$ cat config.mk
export PLATFORM = ihp-sg13g2
export DESIGN_NAME = mem_rw_arbiter_flat
export DESIGN_NICKNAME = d
export VERILOG_FILES = /design/src/rtl/mem_rw_pkg.sv /design/src/rtl/mem_rw_arbiter_if.sv /design/src/rtl/rr_arbiter.sv /design/src/rtl/mem_rw_arbiter.sv /design/src/flat_wrapper.sv
export SDC_FILE = /design/constraint.sdc
export NUM_CORES = 1
export LEC_CHECK = 0
export BUFFER_PORTS_ARGS = -buffer_cell sg13g2_buf_1
export CAP_MARGIN = 10
export CORE_ASPECT_RATIO = 1.1
export CORE_MARGIN = 25
export CORE_UTILIZATION = 40
export DETAILED_ROUTE_END_ITERATION = 7
export HOLD_SLACK_MARGIN = 0.05
export PLACE_DENSITY = 0.75
export SLEW_MARGIN = 20
export SYNTH_ARGS = -nofsm -noshare
export SYNTH_HDL_FRONTEND = slang
export SYNTH_SLANG_ARGS = --single-unit
export TNS_END_PERCENT = 10
$ cat constraint.sdc
create_clock -name i_clk -period 2 [get_ports i_clk]
set_input_delay 0.1 -clock i_clk [delete_from_list [all_inputs] [get_ports i_clk]]
set_output_delay 0.1 -clock i_clk [all_outputs]
set_load 0.005 [all_outputs]
$ cat src/rtl/mem_rw_pkg.sv
// Shared types for the mem_rw arbiter front-end.
// Widths, command bundle and read tag.
package mem_rw_pkg;

  localparam int ADDR_W  = 8;
  localparam int DATA_W  = 32;
  localparam int MAX_REQ = 4;

  typedef logic [$clog2(MAX_REQ)-1:0] req_id_t;

  typedef struct packed {
    logic [ADDR_W-1:0] addr;
    logic              rw;
    logic [DATA_W-1:0] data;
  } mem_cmd_t;

  typedef struct packed {
    logic    pend;
    req_id_t id;
  } rd_tag_t;

endpackage

$ cat src/rtl/mem_rw_arbiter_if.sv
// Requester command/response ports plus memory pins.
// master = requesters and memory, slave = arbiter.
interface mem_rw_arbiter_if #(
  parameter int NUM_REQ = 2,
  parameter int ADDR_W  = mem_rw_pkg::ADDR_W,
  parameter int DATA_W  = mem_rw_pkg::DATA_W
);

  logic [NUM_REQ-1:0]             i_req_valid;
  logic [NUM_REQ-1:0]             o_req_ready;
  logic [NUM_REQ-1:0][ADDR_W-1:0] i_req_addr;
  logic [NUM_REQ-1:0]             i_req_rw;
  logic [NUM_REQ-1:0][DATA_W-1:0] i_req_data;
  logic [NUM_REQ-1:0]             o_rsp_valid;
  logic [DATA_W-1:0]              o_rsp_data;
  logic                           o_mem_valid;
  logic [ADDR_W-1:0]              o_mem_addr;
  logic                           o_mem_rw;
  logic [DATA_W-1:0]              o_mem_data;
  logic [DATA_W-1:0]              i_mem_data;

  modport master (
    output i_req_valid, i_req_addr, i_req_rw,
    output i_req_data, i_mem_data,
    input  o_req_ready, o_rsp_valid, o_rsp_data,
    input  o_mem_valid, o_mem_addr, o_mem_rw,
    input  o_mem_data
  );

  modport slave (
    input  i_req_valid, i_req_addr, i_req_rw,
    input  i_req_data, i_mem_data,
    output o_req_ready, o_rsp_valid, o_rsp_data,
    output o_mem_valid, o_mem_addr, o_mem_rw,
    output o_mem_data
  );

endinterface

$ cat src/rtl/rr_arbiter.sv
// Round-robin arbiter: combinational grant from the
// request vector, pointer advances past each winner.
module rr_arbiter #(
  parameter int NUM_REQ = 2,
  localparam int IDW = $clog2(NUM_REQ)
) (
  input  logic               i_clk,
  input  logic               i_reset,
  input  logic [NUM_REQ-1:0] req,
  input  logic               adv,
  output logic [NUM_REQ-1:0] gnt,
  output logic [IDW-1:0]     gnt_id
);

  logic [IDW-1:0] rr_ptr;
  logic [IDW-1:0] sel;
  logic           found;

  // first valid index at or after rr_ptr, cyclically
  always_comb begin
    gnt    = '0;
    gnt_id = '0;
    sel    = '0;
    found  = 1'b0;
    for (int i = 0; i < NUM_REQ; i++) begin
      sel = IDW'((int'(rr_ptr) + i) % NUM_REQ);
      if (!found && req[sel]) begin
        found    = 1'b1;
        gnt[sel] = 1'b1;
        gnt_id   = sel;
      end
    end
  end

  always_ff @(posedge i_clk or posedge i_reset) begin
    if (i_reset) begin
      rr_ptr <= '0;
    end else if (adv) begin
      if (gnt_id == IDW'(NUM_REQ - 1))
        rr_ptr <= '0;
      else
        rr_ptr <= gnt_id + 1'b1;
    end
  end

endmodule

$ cat src/rtl/mem_rw_arbiter.sv
// Shares one single-port memory among NUM_REQ requesters;
// read data is steered back by a pipelined requester tag.
module mem_rw_arbiter #(
  parameter int NUM_REQ = 2,
  parameter int ADDR_W  = mem_rw_pkg::ADDR_W,
  parameter int DATA_W  = mem_rw_pkg::DATA_W
) (
  input logic             i_clk,
  input logic             i_reset,
  mem_rw_arbiter_if.slave bus
);

  import mem_rw_pkg::*;

  localparam int IDW = $clog2(NUM_REQ);

  logic [NUM_REQ-1:0] gnt;
  logic [IDW-1:0]     gnt_id;
  logic               accept;
  rd_tag_t            tag;
  rd_tag_t            tag_q;

  rr_arbiter #(.NUM_REQ(NUM_REQ)) u_arb (
    .i_clk   (i_clk),
    .i_reset (i_reset),
    .req     (bus.i_req_valid),
    .adv     (accept),
    .gnt     (gnt),
    .gnt_id  (gnt_id)
  );

  assign accept          = |gnt;
  assign bus.o_req_ready = gnt;

  always_ff @(posedge i_clk or posedge i_reset) begin
    if (i_reset) begin
      bus.o_mem_valid <= 1'b0;
      bus.o_mem_addr  <= '0;
      bus.o_mem_rw    <= 1'b0;
      bus.o_mem_data  <= '0;
      tag             <= '0;
      tag_q           <= '0;
    end else begin
      bus.o_mem_valid <= accept;
      tag.pend        <= accept & ~bus.i_req_rw[gnt_id];
      tag_q           <= tag;
      if (accept) begin
        bus.o_mem_addr <= bus.i_req_addr[gnt_id];
        bus.o_mem_rw   <= bus.i_req_rw[gnt_id];
        bus.o_mem_data <= bus.i_req_data[gnt_id];
        tag.id         <= req_id_t'(gnt_id);
      end
    end
  end

  // memory output is registered, so data lines up with tag_q
  always_comb begin
    bus.o_rsp_valid = '0;
    bus.o_rsp_valid[tag_q.id[IDW-1:0]] = tag_q.pend;
  end

  assign bus.o_rsp_data = bus.i_mem_data;

endmodule

$ cat src/flat_wrapper.sv
// flat-port wrapper written by rule: the top's interface ports become plain ports
module mem_rw_arbiter_flat import mem_rw_pkg::*;
#(
  parameter int NUM_REQ = 2,
  parameter int ADDR_W  = mem_rw_pkg::ADDR_W,
  parameter int DATA_W  = mem_rw_pkg::DATA_W
)
  (i_clk, i_reset, bus_i_req_valid, bus_i_req_addr, bus_i_req_rw, bus_i_req_data, bus_i_mem_data, bus_o_req_ready, bus_o_rsp_valid, bus_o_rsp_data, bus_o_mem_valid, bus_o_mem_addr, bus_o_mem_rw, bus_o_mem_data);
  mem_rw_arbiter_if #(.NUM_REQ(NUM_REQ), .ADDR_W(ADDR_W), .DATA_W(DATA_W)) bus_i ();
  input logic i_clk;
  input logic i_reset;
  input wire logic [$bits(bus_i.i_req_valid)-1:0] bus_i_req_valid;
  input wire logic [$bits(bus_i.i_req_addr)-1:0] bus_i_req_addr;
  input wire logic [$bits(bus_i.i_req_rw)-1:0] bus_i_req_rw;
  input wire logic [$bits(bus_i.i_req_data)-1:0] bus_i_req_data;
  input wire logic [$bits(bus_i.i_mem_data)-1:0] bus_i_mem_data;
  output wire logic [$bits(bus_i.o_req_ready)-1:0] bus_o_req_ready;
  output wire logic [$bits(bus_i.o_rsp_valid)-1:0] bus_o_rsp_valid;
  output wire logic [$bits(bus_i.o_rsp_data)-1:0] bus_o_rsp_data;
  output wire logic [$bits(bus_i.o_mem_valid)-1:0] bus_o_mem_valid;
  output wire logic [$bits(bus_i.o_mem_addr)-1:0] bus_o_mem_addr;
  output wire logic [$bits(bus_i.o_mem_rw)-1:0] bus_o_mem_rw;
  output wire logic [$bits(bus_i.o_mem_data)-1:0] bus_o_mem_data;
  assign bus_i.i_req_valid = bus_i_req_valid;
  assign bus_i.i_req_addr = bus_i_req_addr;
  assign bus_i.i_req_rw = bus_i_req_rw;
  assign bus_i.i_req_data = bus_i_req_data;
  assign bus_i.i_mem_data = bus_i_mem_data;
  assign bus_o_req_ready = bus_i.o_req_ready;
  assign bus_o_rsp_valid = bus_i.o_rsp_valid;
  assign bus_o_rsp_data = bus_i.o_rsp_data;
  assign bus_o_mem_valid = bus_i.o_mem_valid;
  assign bus_o_mem_addr = bus_i.o_mem_addr;
  assign bus_o_mem_rw = bus_i.o_mem_rw;
  assign bus_o_mem_data = bus_i.o_mem_data;
  mem_rw_arbiter #(.NUM_REQ(NUM_REQ), .ADDR_W(ADDR_W), .DATA_W(DATA_W)) u_core (.i_clk(i_clk), .i_reset(i_reset), .bus(bus_i));
endmodule
* After elaboration in Yosys (flattened, before gate mapping)
Cells that the tools add are included.
** Word-level totals
- Flip-flop bits (word level) :: 47
- Bits of input ports :: 118
- Output and inout bits :: 78
- Logic and storage cells :: 50
** Cells by class
- Add/sub/neg operators :: 2
- Order comparisons :: 7
- Multiplexer cells :: 22
- Bitwise operators :: 4
- Reduce and logical (&&, ||, !) cells :: 6
** Operators with widths (number)
- $mux W32 :: 2
- $mux W8 :: 2
- $mux W1 :: 13
- $lt A1 B2 Y1 const B :: 4
- $logic_and A1 B1 Y1 :: 4
- $mux W2 :: 2
- $demux W1 S1 :: 3
- $ge A1 B1 Y1 const B :: 3
- $add A1 B1 Y1 const B :: 2
- $and A2 B2 Y2 :: 1
- $or A2 B2 Y2 :: 1
- $reduce_or A2 Y1 :: 1
- $and A1 B1 Y1 :: 1
- $logic_not A1 Y1 :: 1
- $not A1 Y1 :: 1

* Longest topological paths before layout
Gate-level depths: netlist of the first run.
- Word-level depth :: 10
- Mapped depth :: 7
- Gate-level depth less buffers :: 3

* Hierarchy
Synthesis of the first run repeated with hierarchy kept, for this count alone.
** Second synthesis, totals
- Cell total of the unflattened synthesis :: 186
- Area total of the unflattened synthesis :: 4488.8 sq um
** By module, submodules not included
- mem_rw_arbiter :: instances 1, cells an instance 176, area each 4369.1 sq um
- rr_arbiter :: instances 1, cells an instance 10, area each 119.8 sq um

* Least setup slack after synthesis of the first run
Ideal clock, no wire load.
- Path kind :: register -> register
- From :: register u_core.u_arb.rr_ptr
- To :: register, netlist name u_core.bus.o_mem_data[0]
- Data arrival time :: 0.667 ns
- Required time :: 1.862 ns
- Setup slack :: 1.196 ns
- Stages on the path, launching flop included :: 7
- Buffers on the path :: 3
- Period minus slack after synthesis :: 0.804 ns
- Path through :: dfrbpq_1 -> and2_1 -> buf_8 -> nor2b_2 -> buf_4 -> buf_8 -> a221oi_1
** Between the ends
- Cells in the longest elaborated chain, start to end :: 8
- Elaborated cells between the ends (all ways) :: 26
- Classes of those cells :: 1 x add/sub; 4 x order compare; 15 x mux; 1 x bitwise; 5 x reduce/logical
** RTL lines
- from (decl) :: RTL line rr_arbiter.sv:15 : logic [IDW-1:0] rr_ptr;
- from (signal assigned) :: RTL line rr_arbiter.sv:42 : rr_ptr <= gnt_id + 1'b1;
- $add A1 B1 Y1 (tied with other cells) :: RTL line rr_arbiter.sv:26 : sel = IDW'((int'(rr_ptr) + i) % NUM_REQ);
- $lt A1 B2 Y1 (not written as such) (tied with other cells) :: RTL line rr_arbiter.sv:29 : gnt[sel] = 1'b1;
- $logic_and A1 B1 Y1 (not written as such) (tied with other cells) :: RTL line rr_arbiter.sv:29
- $mux W1 (not written as such) (tied with other cells) :: RTL line rr_arbiter.sv:29
- $demux W1 S1 (tied with other cells) :: RTL line rr_arbiter.sv:29
- $or A2 B2 Y2 (no line) / $mux W1 (equally long branches)
- $mux W2 / $mux W32 (equally long branches) :: RTL line rr_arbiter.sv:27, mem_rw_arbiter.sv:50
- $reduce_or A2 Y1 / $mux W32 (equally long branches) :: RTL line mem_rw_arbiter.sv:32, mem_rw_arbiter.sv:50
Several ways; a longest one is shown, not always the timed one. The select of a mux whose other input is x is not followed.
A chain may end at the register's enable or synchronous reset.

* Final worst setup path of the first run
- From :: register u_core.u_arb.rr_ptr
- To :: register, netlist name u_core.bus.o_mem_data[21]
** Between the ends
- Cells in the longest elaborated chain, start to end :: 8
- Elaborated cells between the ends (all ways) :: 26
- Classes of those cells :: 1 x add/sub; 4 x order compare; 15 x mux; 1 x bitwise; 5 x reduce/logical
** RTL lines (RTL line)
- $add A1 B1 Y1 (tied with other cells) :: rr_arbiter.sv:26
- $lt A1 B2 Y1 (not written as such) (tied with other cells) :: rr_arbiter.sv:29
- $logic_and A1 B1 Y1 (not written as such) (tied with other cells) :: rr_arbiter.sv:29
- $mux W1 (not written as such) (tied with other cells) :: rr_arbiter.sv:29
- $demux W1 S1 (tied with other cells) :: rr_arbiter.sv:29
- $or A2 B2 Y2 (no line) / $mux W1 (equally long branches)
- $mux W2 / $mux W32 (equally long branches) :: rr_arbiter.sv:27, mem_rw_arbiter.sv:50
- $reduce_or A2 Y1 / $mux W32 (equally long branches) :: mem_rw_arbiter.sv:32, mem_rw_arbiter.sv:50
Several ways; a longest one is shown, not always the timed one. The select of a mux whose other input is x is not followed.

==> impl_metrics.env, run 1 <==
export IMPL_outcome="completed"
export IMPL_wl_metal4_um=435
export IMPL_synth_area_top_cells="dfrbpq_1, a221oi_1, mux2_1"
export IMPL_seq_area_frac_synth_pct=48.0
export IMPL_port_buffers=131
export IMPL_ir_worst_vdd_v=0.00466
export IMPL_grt_max_degree=9
export IMPL_synth_cell_types=17
export IMPL_p_clk_share_pct=16.3
export IMPL_wl_metal3_um=5780
export IMPL_cts_resized_gates=0
export IMPL_track_usage_pct=7.40
export IMPL_skew_ps=6.40
export IMPL_synth_cells=309
export IMPL_clock_sinks=47
export IMPL_hold_violations=0
export IMPL_wl_metal2_um=7620
export IMPL_powerDensity_nw_per_um2=332
export IMPL_antenna_found_initial=0
export IMPL_preCtsSetupSlack_ps=674
export IMPL_critPathCaptureType="register"
export IMPL_synth_top_cell_area_share_pct=48.0
export IMPL_drv_fanout=0
export IMPL_grt_setup_unrepaired="no"
export IMPL_grt_pass1_vias=2737
export IMPL_syn_area_um2=4800
export IMPL_pwr_share_seq_pct=62.8
export IMPL_grt_pass1_wl_um=20400
export IMPL_fin_crit_ps=1690
export IMPL_die_width_um=154
export IMPL_top_layer="Metal4"
export IMPL_drtPass1Iterations=4
export IMPL_synth_most_common_cell="inv_1"
export IMPL_drtIter0Drc=156
export IMPL_cap_violations=0
export IMPL_timing_final_ws_setup_ps=309
export IMPL_hold_class="input port to register"
export IMPL_start_util_pct=42.2
export IMPL_drive_above_1_share_pct=2.00
export IMPL_p_leak_nw=330
export IMPL_clk_pin_slew_ps=50
export IMPL_cp_data_required_time_ps=2110
export IMPL_core_area_um2=11400
export IMPL_finalSetupTns_ps=0
export IMPL_rows=29
export IMPL_antenna_cells=0
export IMPL_slew_headroom_pct=90.4
export IMPL_setup_viol=0
export IMPL_overflow=0
export IMPL_taps=0
export IMPL_place_hpwl_um=10400
export IMPL_ant_nets=0
export IMPL_avgSynthCellArea_um2=15.5
export IMPL_htree_num_levels=3
export IMPL_area_growth_pct=42.4
export IMPL_maxSlewViolCount=0
export IMPL_fmax_mhz=591
export IMPL_postCtsSetupRepairBufs=0
export IMPL_die_area_um2=25400
export IMPL_io_pins=196
export IMPL_vias=2691
export IMPL_hold_buffers=72
export IMPL_ys_flop_type="dfrbpq_1"
export IMPL_wl_per_cell_um=27.6
export IMPL_vias_per_cell=5.37
export IMPL_cp_arrival_ps=1810
export IMPL_start_kind="register"
export IMPL_routed_wirelength_um=13800
export IMPL_hold_slack_ps=65.5
export IMPL_ys_warn_count=1
export IMPL_p_switching_w=0.000430
export IMPL_cts_buffers_inserted=9
export IMPL_clockRootBuffer="buf_4"
export IMPL_place_congestion=0.574
export IMPL_critical_path_class="register to register"
export IMPL_period_share_pct=84.5
export IMPL_clkLatencyLatePin_ps=230
export IMPL_fin_nets=620
export IMPL_cts_path_max_buffers=2
export IMPL_cts_tree="built"
export IMPL_synth_common_cells="inv_1, dfrbpq_1, nor2_1, a221oi_1, buf_1"
export IMPL_fp_dieH_um=165
export IMPL_worstPathMaxFanout=8
export IMPL_synth_nets=427
export IMPL_pwr_share_comb_pct=20.9
export IMPL_synth_seq_cells=47
export IMPL_p_int_w=0.00183
export IMPL_post_route_drc_count=0
export IMPL_synth_top_area_cell="dfrbpq_1"
export IMPL_worst_pin_slew_ps=240
export IMPL_sw_frac_of_total_pct=19.0
-- area by class of cell --
type	instances	area, um^2
Multi-Input combinational cell	127	1580
Clock buffer	9	131
Clock inverter	1	5.44
Sequential cell	47	2300
Inverter	83	452
Fill cell	612	4540
Timing Repair Buffer	234	2360
-- worst paths after layout --
kind                                      from                   endpoint  slack, ps  depth (start not counted)
max reg2reg                u_core.u_arb.rr_ptr  u_core.bus.o_mem_data[21]        310                          6
min reg2reg                      u_core.tag[2]            u_core.tag_q[2]        200                          0
min in group asynchronous              i_reset   u_core.bus.o_mem_addr[5]        330                          3
min                            bus_i_req_rw[0]        u_core.bus.o_mem_rw         70                          3
max                        u_core.u_arb.rr_ptr  u_core.bus.o_mem_data[21]        310                          6
max in group asynchronous              i_reset  u_core.bus.o_mem_data[24]       1360                          4
-- logic make-up (layout without fill, tap and decap cells) --
kind of cell | after synthesis | after routing | synth area share, %
buffers and inverters | 135 | 327 | 19.1
AND/OR/NAND/NOR | 54 | 54 | 8.55
flip-flops | 47 | 47 | 48.0
AO/OA/AOI/OAI | 42 | 42 | 12.6
multiplexers | 31 | 31 | 11.7
-- worst max-delay path, stage by stage, from the launching register on --
cell           delay [ps]
dfrbpq_1              200
and2_1                190
buf_1                 220
buf_1                 210
buf_1                 210
a221oi_1              130
dlygate4sd3_1         410
-- power by group through the flow --
stage | Sequential [W] | Clock, W | Combinational [W]
3_5_place_dp | 0.00143 | 0 | 0.000328
2_1_floorplan | 0.00143 | 0 | 0.000196
3_3_place_gp | 0.00143 | 0 | 0.000319
5_1_grt | 0.00143 | 0.000425 | 0.000524
4_1_cts | 0.00142 | 0.000382 | 0.000469
6_report | 0.00142 | 0.000369 | 0.000474
-- through the flow --
step	utilization (%)	area [um^2]	power [W]	instances
CTS	59.9	6810	0.00227	500
global placement	48.4	5500	0.00175	418
floorplan	-	4800	0.00163	309
global route	60.1	6830	0.00238	501
finish	60.1	6830	0.00226	501
detailed placement	48.4	5500	0.00176	418
-- sequential cells by signal, indices dropped and copies added (netlist names) --
name	count
u_core.bus.o_mem_data	32
u_core.bus.o_mem_addr	8
u_core.tag	2
u_core.tag_q	2
u_core.bus.o_mem_rw	1
u_core.bus.o_mem_valid	1
u_core.u_arb.rr_ptr	1
-- layout by cell type, fill, tap and decap left out, types with 3 or more instances in the layout --
cell type / n
buf_1: 161
mux2_1: 31
buf_4: 9
a221oi_1: 41
dlygate4sd3_1: 73
and2_1: 3
inv_1: 84
dfrbpq_1: 47
nor2_1: 45
-- metal layers --
metal / GRT usage, % / up-vias
Metal1: - / 1390
Metal2: 19.7 / 1217
Metal3: 10.8 / 84
Metal4: 0.274 / 0
Metal5: 0 / -
No activity file was read; power rests on OpenSTA's default activity.
==> inputs of run 2 (changes only) <==
--- a/config.mk
+++ b/config.mk
@@ -12,7 +12,7 @@
 export CORE_UTILIZATION = 40
 export DETAILED_ROUTE_END_ITERATION = 7
 export HOLD_SLACK_MARGIN = 0.05
-export PLACE_DENSITY = 0.75
+export PLACE_DENSITY = 0.78
 export SLEW_MARGIN = 20
 export SYNTH_ARGS = -nofsm -noshare
 export SYNTH_HDL_FRONTEND = slang
==> constraint.sdc (replaced) <==
create_clock -name i_clk -period 1.5 [get_ports i_clk]
set_input_delay 0.075 -clock i_clk [delete_from_list [all_inputs] [get_ports i_clk]]
set_output_delay 0.075 -clock i_clk [all_outputs]
set_load 0.005 [all_outputs]
==> impl_metrics.env, run 2 (synthesis results as in run 1) <==
export IMPL_regMostFlops="u_core.bus.o_mem_data"
export IMPL_final_common_cell="buf_1"
export IMPL_utilization_pct=61.6
export IMPL_finalSetupTns_ps=0
export IMPL_most_common_layout_cells="buf_1, inv_1, dlygate4sd3_1"
export IMPL_reg_top3="u_core.bus.o_mem_data: 32 flops, u_core.bus.o_mem_addr: 8 flops"
export IMPL_vias=2738
export IMPL_hold_slack_ps=47.7
export IMPL_htree_num_levels=3
export IMPL_skew_ps=4.05
export IMPL_fp_dieH_um=165
export IMPL_cts_buffers_inserted=9
export IMPL_fin_nets=631
export IMPL_setup_viol=0
export IMPL_grt_setup_unrepaired="no"
export IMPL_powerDensity_nw_per_um2=437
export IMPL_hold_class="input port to register"
export IMPL_die_width_um=154
export IMPL_ir_worst_vdd_v=0.00459
export IMPL_cp_arrival_ps=1500
export IMPL_p_total_w=0.00306
export IMPL_p_leak_nw=329
export IMPL_clockRootBuffer="buf_4"
export IMPL_antenna_cells=0
export IMPL_grt_max_degree=9
export IMPL_timing_final_ws_setup_ps=115
export IMPL_ant_nets=0
export IMPL_die_area_um2=25400
export IMPL_cap_violations=0
export IMPL_clock_sinks=47
export IMPL_outcome="completed"
export IMPL_drive_above_1_share_pct=3.52
export IMPL_critical_path_class="register to register"
export IMPL_antenna_found_initial=0
export IMPL_worst_pin_slew_ps=254
export IMPL_rrSetupSlack_ps=120
export IMPL_rows=29
export IMPL_routed_wirelength_um=14400
export IMPL_drtPass1Iterations=4
export IMPL_slew_headroom_pct=89.9
export IMPL_cts_path_max_buffers=2
export IMPL_cp_data_required_time_ps=1620
export IMPL_clkLatencyLatePin_ps=230
export IMPL_vias_per_cell=5.35
export IMPL_maxSlewViolCount=0
export IMPL_grt_pass1_vias=2960
export IMPL_io_pins=196
export IMPL_drtIter0Drc=145
export IMPL_postCtsSetupRepairBufs=0
export IMPL_critPathCaptureType="register"
export IMPL_place_hpwl_um=10500
export IMPL_clk_pin_slew_ps=50
export IMPL_track_usage_pct=7.79
export IMPL_grt_pass1_wl_um=21500
export IMPL_preCtsSetupSlack_ps=352
export IMPL_post_route_drc_count=0
export IMPL_taps=0
export IMPL_hold_violations=0
export IMPL_fin_crit_ps=1380
export IMPL_wl_per_cell_um=28.1
export IMPL_area_growth_pct=46.0
export IMPL_start_util_pct=42.2
export IMPL_port_buffers=131
export IMPL_largest_reg_flops=32
export IMPL_period_share_pct=92.3
export IMPL_nFillCells=580
export IMPL_start_kind="register"
export IMPL_overflow=0
export IMPL_fmax_mhz=722
export IMPL_worstPathMaxFanout=8
export IMPL_cts_tree="built"
export IMPL_place_congestion=0.565
export IMPL_drv_fanout=0
export IMPL_core_area_um2=11400
## run 2: path summary, 6_finish.rpt
path	startpoint	to	depth (start not counted)
hold / removal	bus_i_req_data[54]	u_core.bus.o_mem_data[22]	3
setup reg to reg	u_core.u_arb.rr_ptr	u_core.bus.o_mem_data[4]	6
setup / recovery	u_core.u_arb.rr_ptr	u_core.bus.o_mem_data[4]	6
hold reg to reg	u_core.tag[2]	u_core.tag_q[2]	0
max in group asynchronous	i_reset	u_core.tag[2]	4
min in group asynchronous	i_reset	u_core.bus.o_mem_data[26]	2
## run 2: timing repair
action                                  4_1_cts  5_1_grt
endpoints found under the hold margin        41        0
hold buffers                                 82        0
gates resized for setup                       0        3
endpoints found under the setup margin        0        8
## run 2: area by class of cell
type | count | area, um^2 | area share [%]
clock inverter | 1 | 5.44 | 0.0778
clock buffer | 9 | 131 | 1.87
inverter | 83 | 452 | 6.45
timing repair buffer | 245 | 2530 | 36.2
multi-input combinational | 127 | 1580 | 22.6
sequential | 47 | 2300 | 32.9
## run 2: metrics by stage
step	instance area, um^2	cells
floorplan	4800	309
global placement	5540	421
detailed placement	5540	421
CTS	7010	513
global route	7000	512
finish	7000	512
## run 2: metal layers
layer | wire length [um] | track usage, % | vias up
Metal3 | 5990 | 11.1 | 71
Metal5 | 0 | 0 | -
Metal2 | 7980 | 21.2 | 1258
Metal4 | 419 | 0.128 | 0
Metal1 | - | - | 1409
## run 2: worst max-delay path: stages, from the launching register on
cell and delay [ps]:
dfrbpq_1 190, and2_2 130, nor2b_2 170, buf_1 120, buf_1 150, a221oi_1 110
dlygate4sd3_1 410
## run 2: where the power goes
part / internal (W) / switching, W
clock network: 0.000223 / 0.000277
registers: 0.00184 / 0.0000539
logic: 0.000402 / 0.000261
total: 0.00247 / 0.000592
==> inputs of run 3 (changes only) <==
--- a/config.mk
+++ b/config.mk
@@ -12,6 +12,7 @@
 export CORE_UTILIZATION = 40
 export DETAILED_ROUTE_END_ITERATION = 7
 export HOLD_SLACK_MARGIN = 0.05
+export MAX_ROUTING_LAYER = Metal4
 export PLACE_DENSITY = 0.78
 export SLEW_MARGIN = 20
 export SYNTH_ARGS = -nofsm -noshare
==> impl_metrics.env, run 3 (synthesis results as in run 1) <==
export IMPL_outcome="completed"
export IMPL_largest_reg_flops=32
export IMPL_cp_data_required_time_ps=1620
export IMPL_finalSetupTns_ps=0
export IMPL_die_area_um2=25400
export IMPL_place_congestion=0.708
export IMPL_taps=0
export IMPL_reg2reg_to="u_core.bus.o_mem_data[4]"
export IMPL_critical_path_class="register to register"
export IMPL_htree_num_levels=3
export IMPL_routed_wirelength_um=14500
export IMPL_antenna_found_initial=0
export IMPL_post_route_drc_count=0
export IMPL_grt_setup_unrepaired="no"
export IMPL_rows=29
export IMPL_io_pins=196
export IMPL_utilization_pct=61.6
export IMPL_cap_violations=0
export IMPL_fmax_mhz=709
export IMPL_rrSetupSlack_ps=90
export IMPL_p_leak_nw=329
export IMPL_worstPathMaxFanout=8
export IMPL_reg2regPathDepth=6
export IMPL_most_common_layout_cells="buf_1, inv_1, dlygate4sd3_1"
export IMPL_overflow=0
export IMPL_track_usage_pct=10.9
export IMPL_core_area_um2=11400
export IMPL_final_common_cell="buf_1"
export IMPL_critPathCaptureType="register"
export IMPL_whs_path_depth=3
export IMPL_setup_viol=0
export IMPL_place_hpwl_um=10500
export IMPL_wl_per_cell_um=28.2
export IMPL_drv_fanout=0
export IMPL_cts_tree="built"
export IMPL_hold_class="input port to register"
export IMPL_fin_nets=631
export IMPL_preCtsSetupSlack_ps=352
export IMPL_grt_max_degree=9
export IMPL_vias=2783
export IMPL_fp_dieH_um=165
export IMPL_clkLatencyLatePin_ps=230
export IMPL_worstReg2RegStart="u_core.u_arb.rr_ptr"
export IMPL_area_growth_pct=46.0
export IMPL_fin_crit_ps=1410
export IMPL_clk_pin_slew_ps=50
export IMPL_start_util_pct=42.2
export IMPL_clockRootBuffer="buf_4"
export IMPL_worst_pin_slew_ps=247
export IMPL_postCtsSetupRepairBufs=0
export IMPL_vias_per_cell=5.44
export IMPL_port_buffers=131
export IMPL_antenna_cells=0
export IMPL_die_width_um=154
export IMPL_drtPass1Iterations=4
export IMPL_regMostFlops="u_core.bus.o_mem_data"
export IMPL_clock_sinks=47
export IMPL_grt_pass1_wl_um=21600
export IMPL_drtIter0Drc=138
export IMPL_cts_buffers_inserted=9
export IMPL_reg_top3="u_core.bus.o_mem_data: 32 flops, u_core.bus.o_mem_addr: 8 flops"
export IMPL_maxSlewViolCount=0
export IMPL_timing_final_ws_setup_ps=90.2
export IMPL_p_total_w=0.00307
export IMPL_drive_above_1_share_pct=3.52
export IMPL_min_to="u_core.bus.o_mem_data[22]"
export IMPL_powerDensity_nw_per_um2=439
export IMPL_hold_violations=0
export IMPL_cts_path_max_buffers=2
export IMPL_start_kind="register"
export IMPL_grt_pass1_vias=2980
export IMPL_hold_start="bus_i_req_data[54]"
export IMPL_ir_worst_vdd_v=0.00460
export IMPL_ant_nets=0
export IMPL_skew_ps=4.61
export IMPL_period_share_pct=94.0
export IMPL_cp_arrival_ps=1530
export IMPL_slew_headroom_pct=90.1
run 3: cell counts in the layout (fill, tap and decap cells not counted):
No cell type changed its count.
run 3: layout make-up:
class	instances	area [um^2]
Fill cell	580	4370
Timing Repair Buffer	245	2530
Sequential cell	47	2300
Multi-Input combinational cell	127	1580
Inverter	83	452
Clock buffer	9	131
Clock inverter	1	5.44
run 3: routing by layer:
layer   part of all wire, %  global-route usage (%)  wire length [um]  vias up
Metal1                    -                       -                 -     1407
Metal2                   56                    21.3              8040     1290
Metal3                   41                    11.1              5990       86
Metal4                  3.0                   0.128               429        0
Metal5                    0                       -                 0        -
run 3: through the flow:
stage | area, um^2 | hold slack, ps | cells
floorplan | 4800 | 184 | 309
global placement | 5540 | 150 | 421
detailed placement | 5540 | 150 | 421
CTS | 7010 | 92.4 | 513
global route | 7000 | 93.1 | 512
finish | 7000 | 48.2 | 512
run 3: worst max path at each step:
stage                             start                        end  slack, ps  cells past startpoint
finish              u_core.u_arb.rr_ptr   u_core.bus.o_mem_data[4]         90                      6
CTS                 u_core.u_arb.rr_ptr  u_core.bus.o_mem_data[22]          2                      6
global placement     bus_i_req_valid[1]  u_core.bus.o_mem_data[19]        410                      6
global route        u_core.u_arb.rr_ptr   u_core.bus.o_mem_data[4]         10                      6
floorplan                       i_reset   u_core.bus.o_mem_addr[0]        400                      1
detailed placement   bus_i_req_valid[1]   u_core.bus.o_mem_addr[7]        350                      6
run 3: critical path, stage by stage, from the launching register on:
cell	delay, ps
dfrbpq_1	190
and2_2	130
nor2b_2	180
buf_1	120
buf_1	150
a221oi_1	110
dlygate4sd3_1	410
run 3: what timing repair did:
item,in CTS,in global routing
endpoints found under the setup margin,0,8
hold buffers,82,0
resized for setup,0,3
endpoints found under the hold margin,41,0
run 3: power by group:
group	total, W	internal (W)	switching [W]
Combinational	0.000664	0.000402	0.000262
Clock	0.000509	0.000223	0.000286
Sequential	0.00190	0.00184	0.0000548
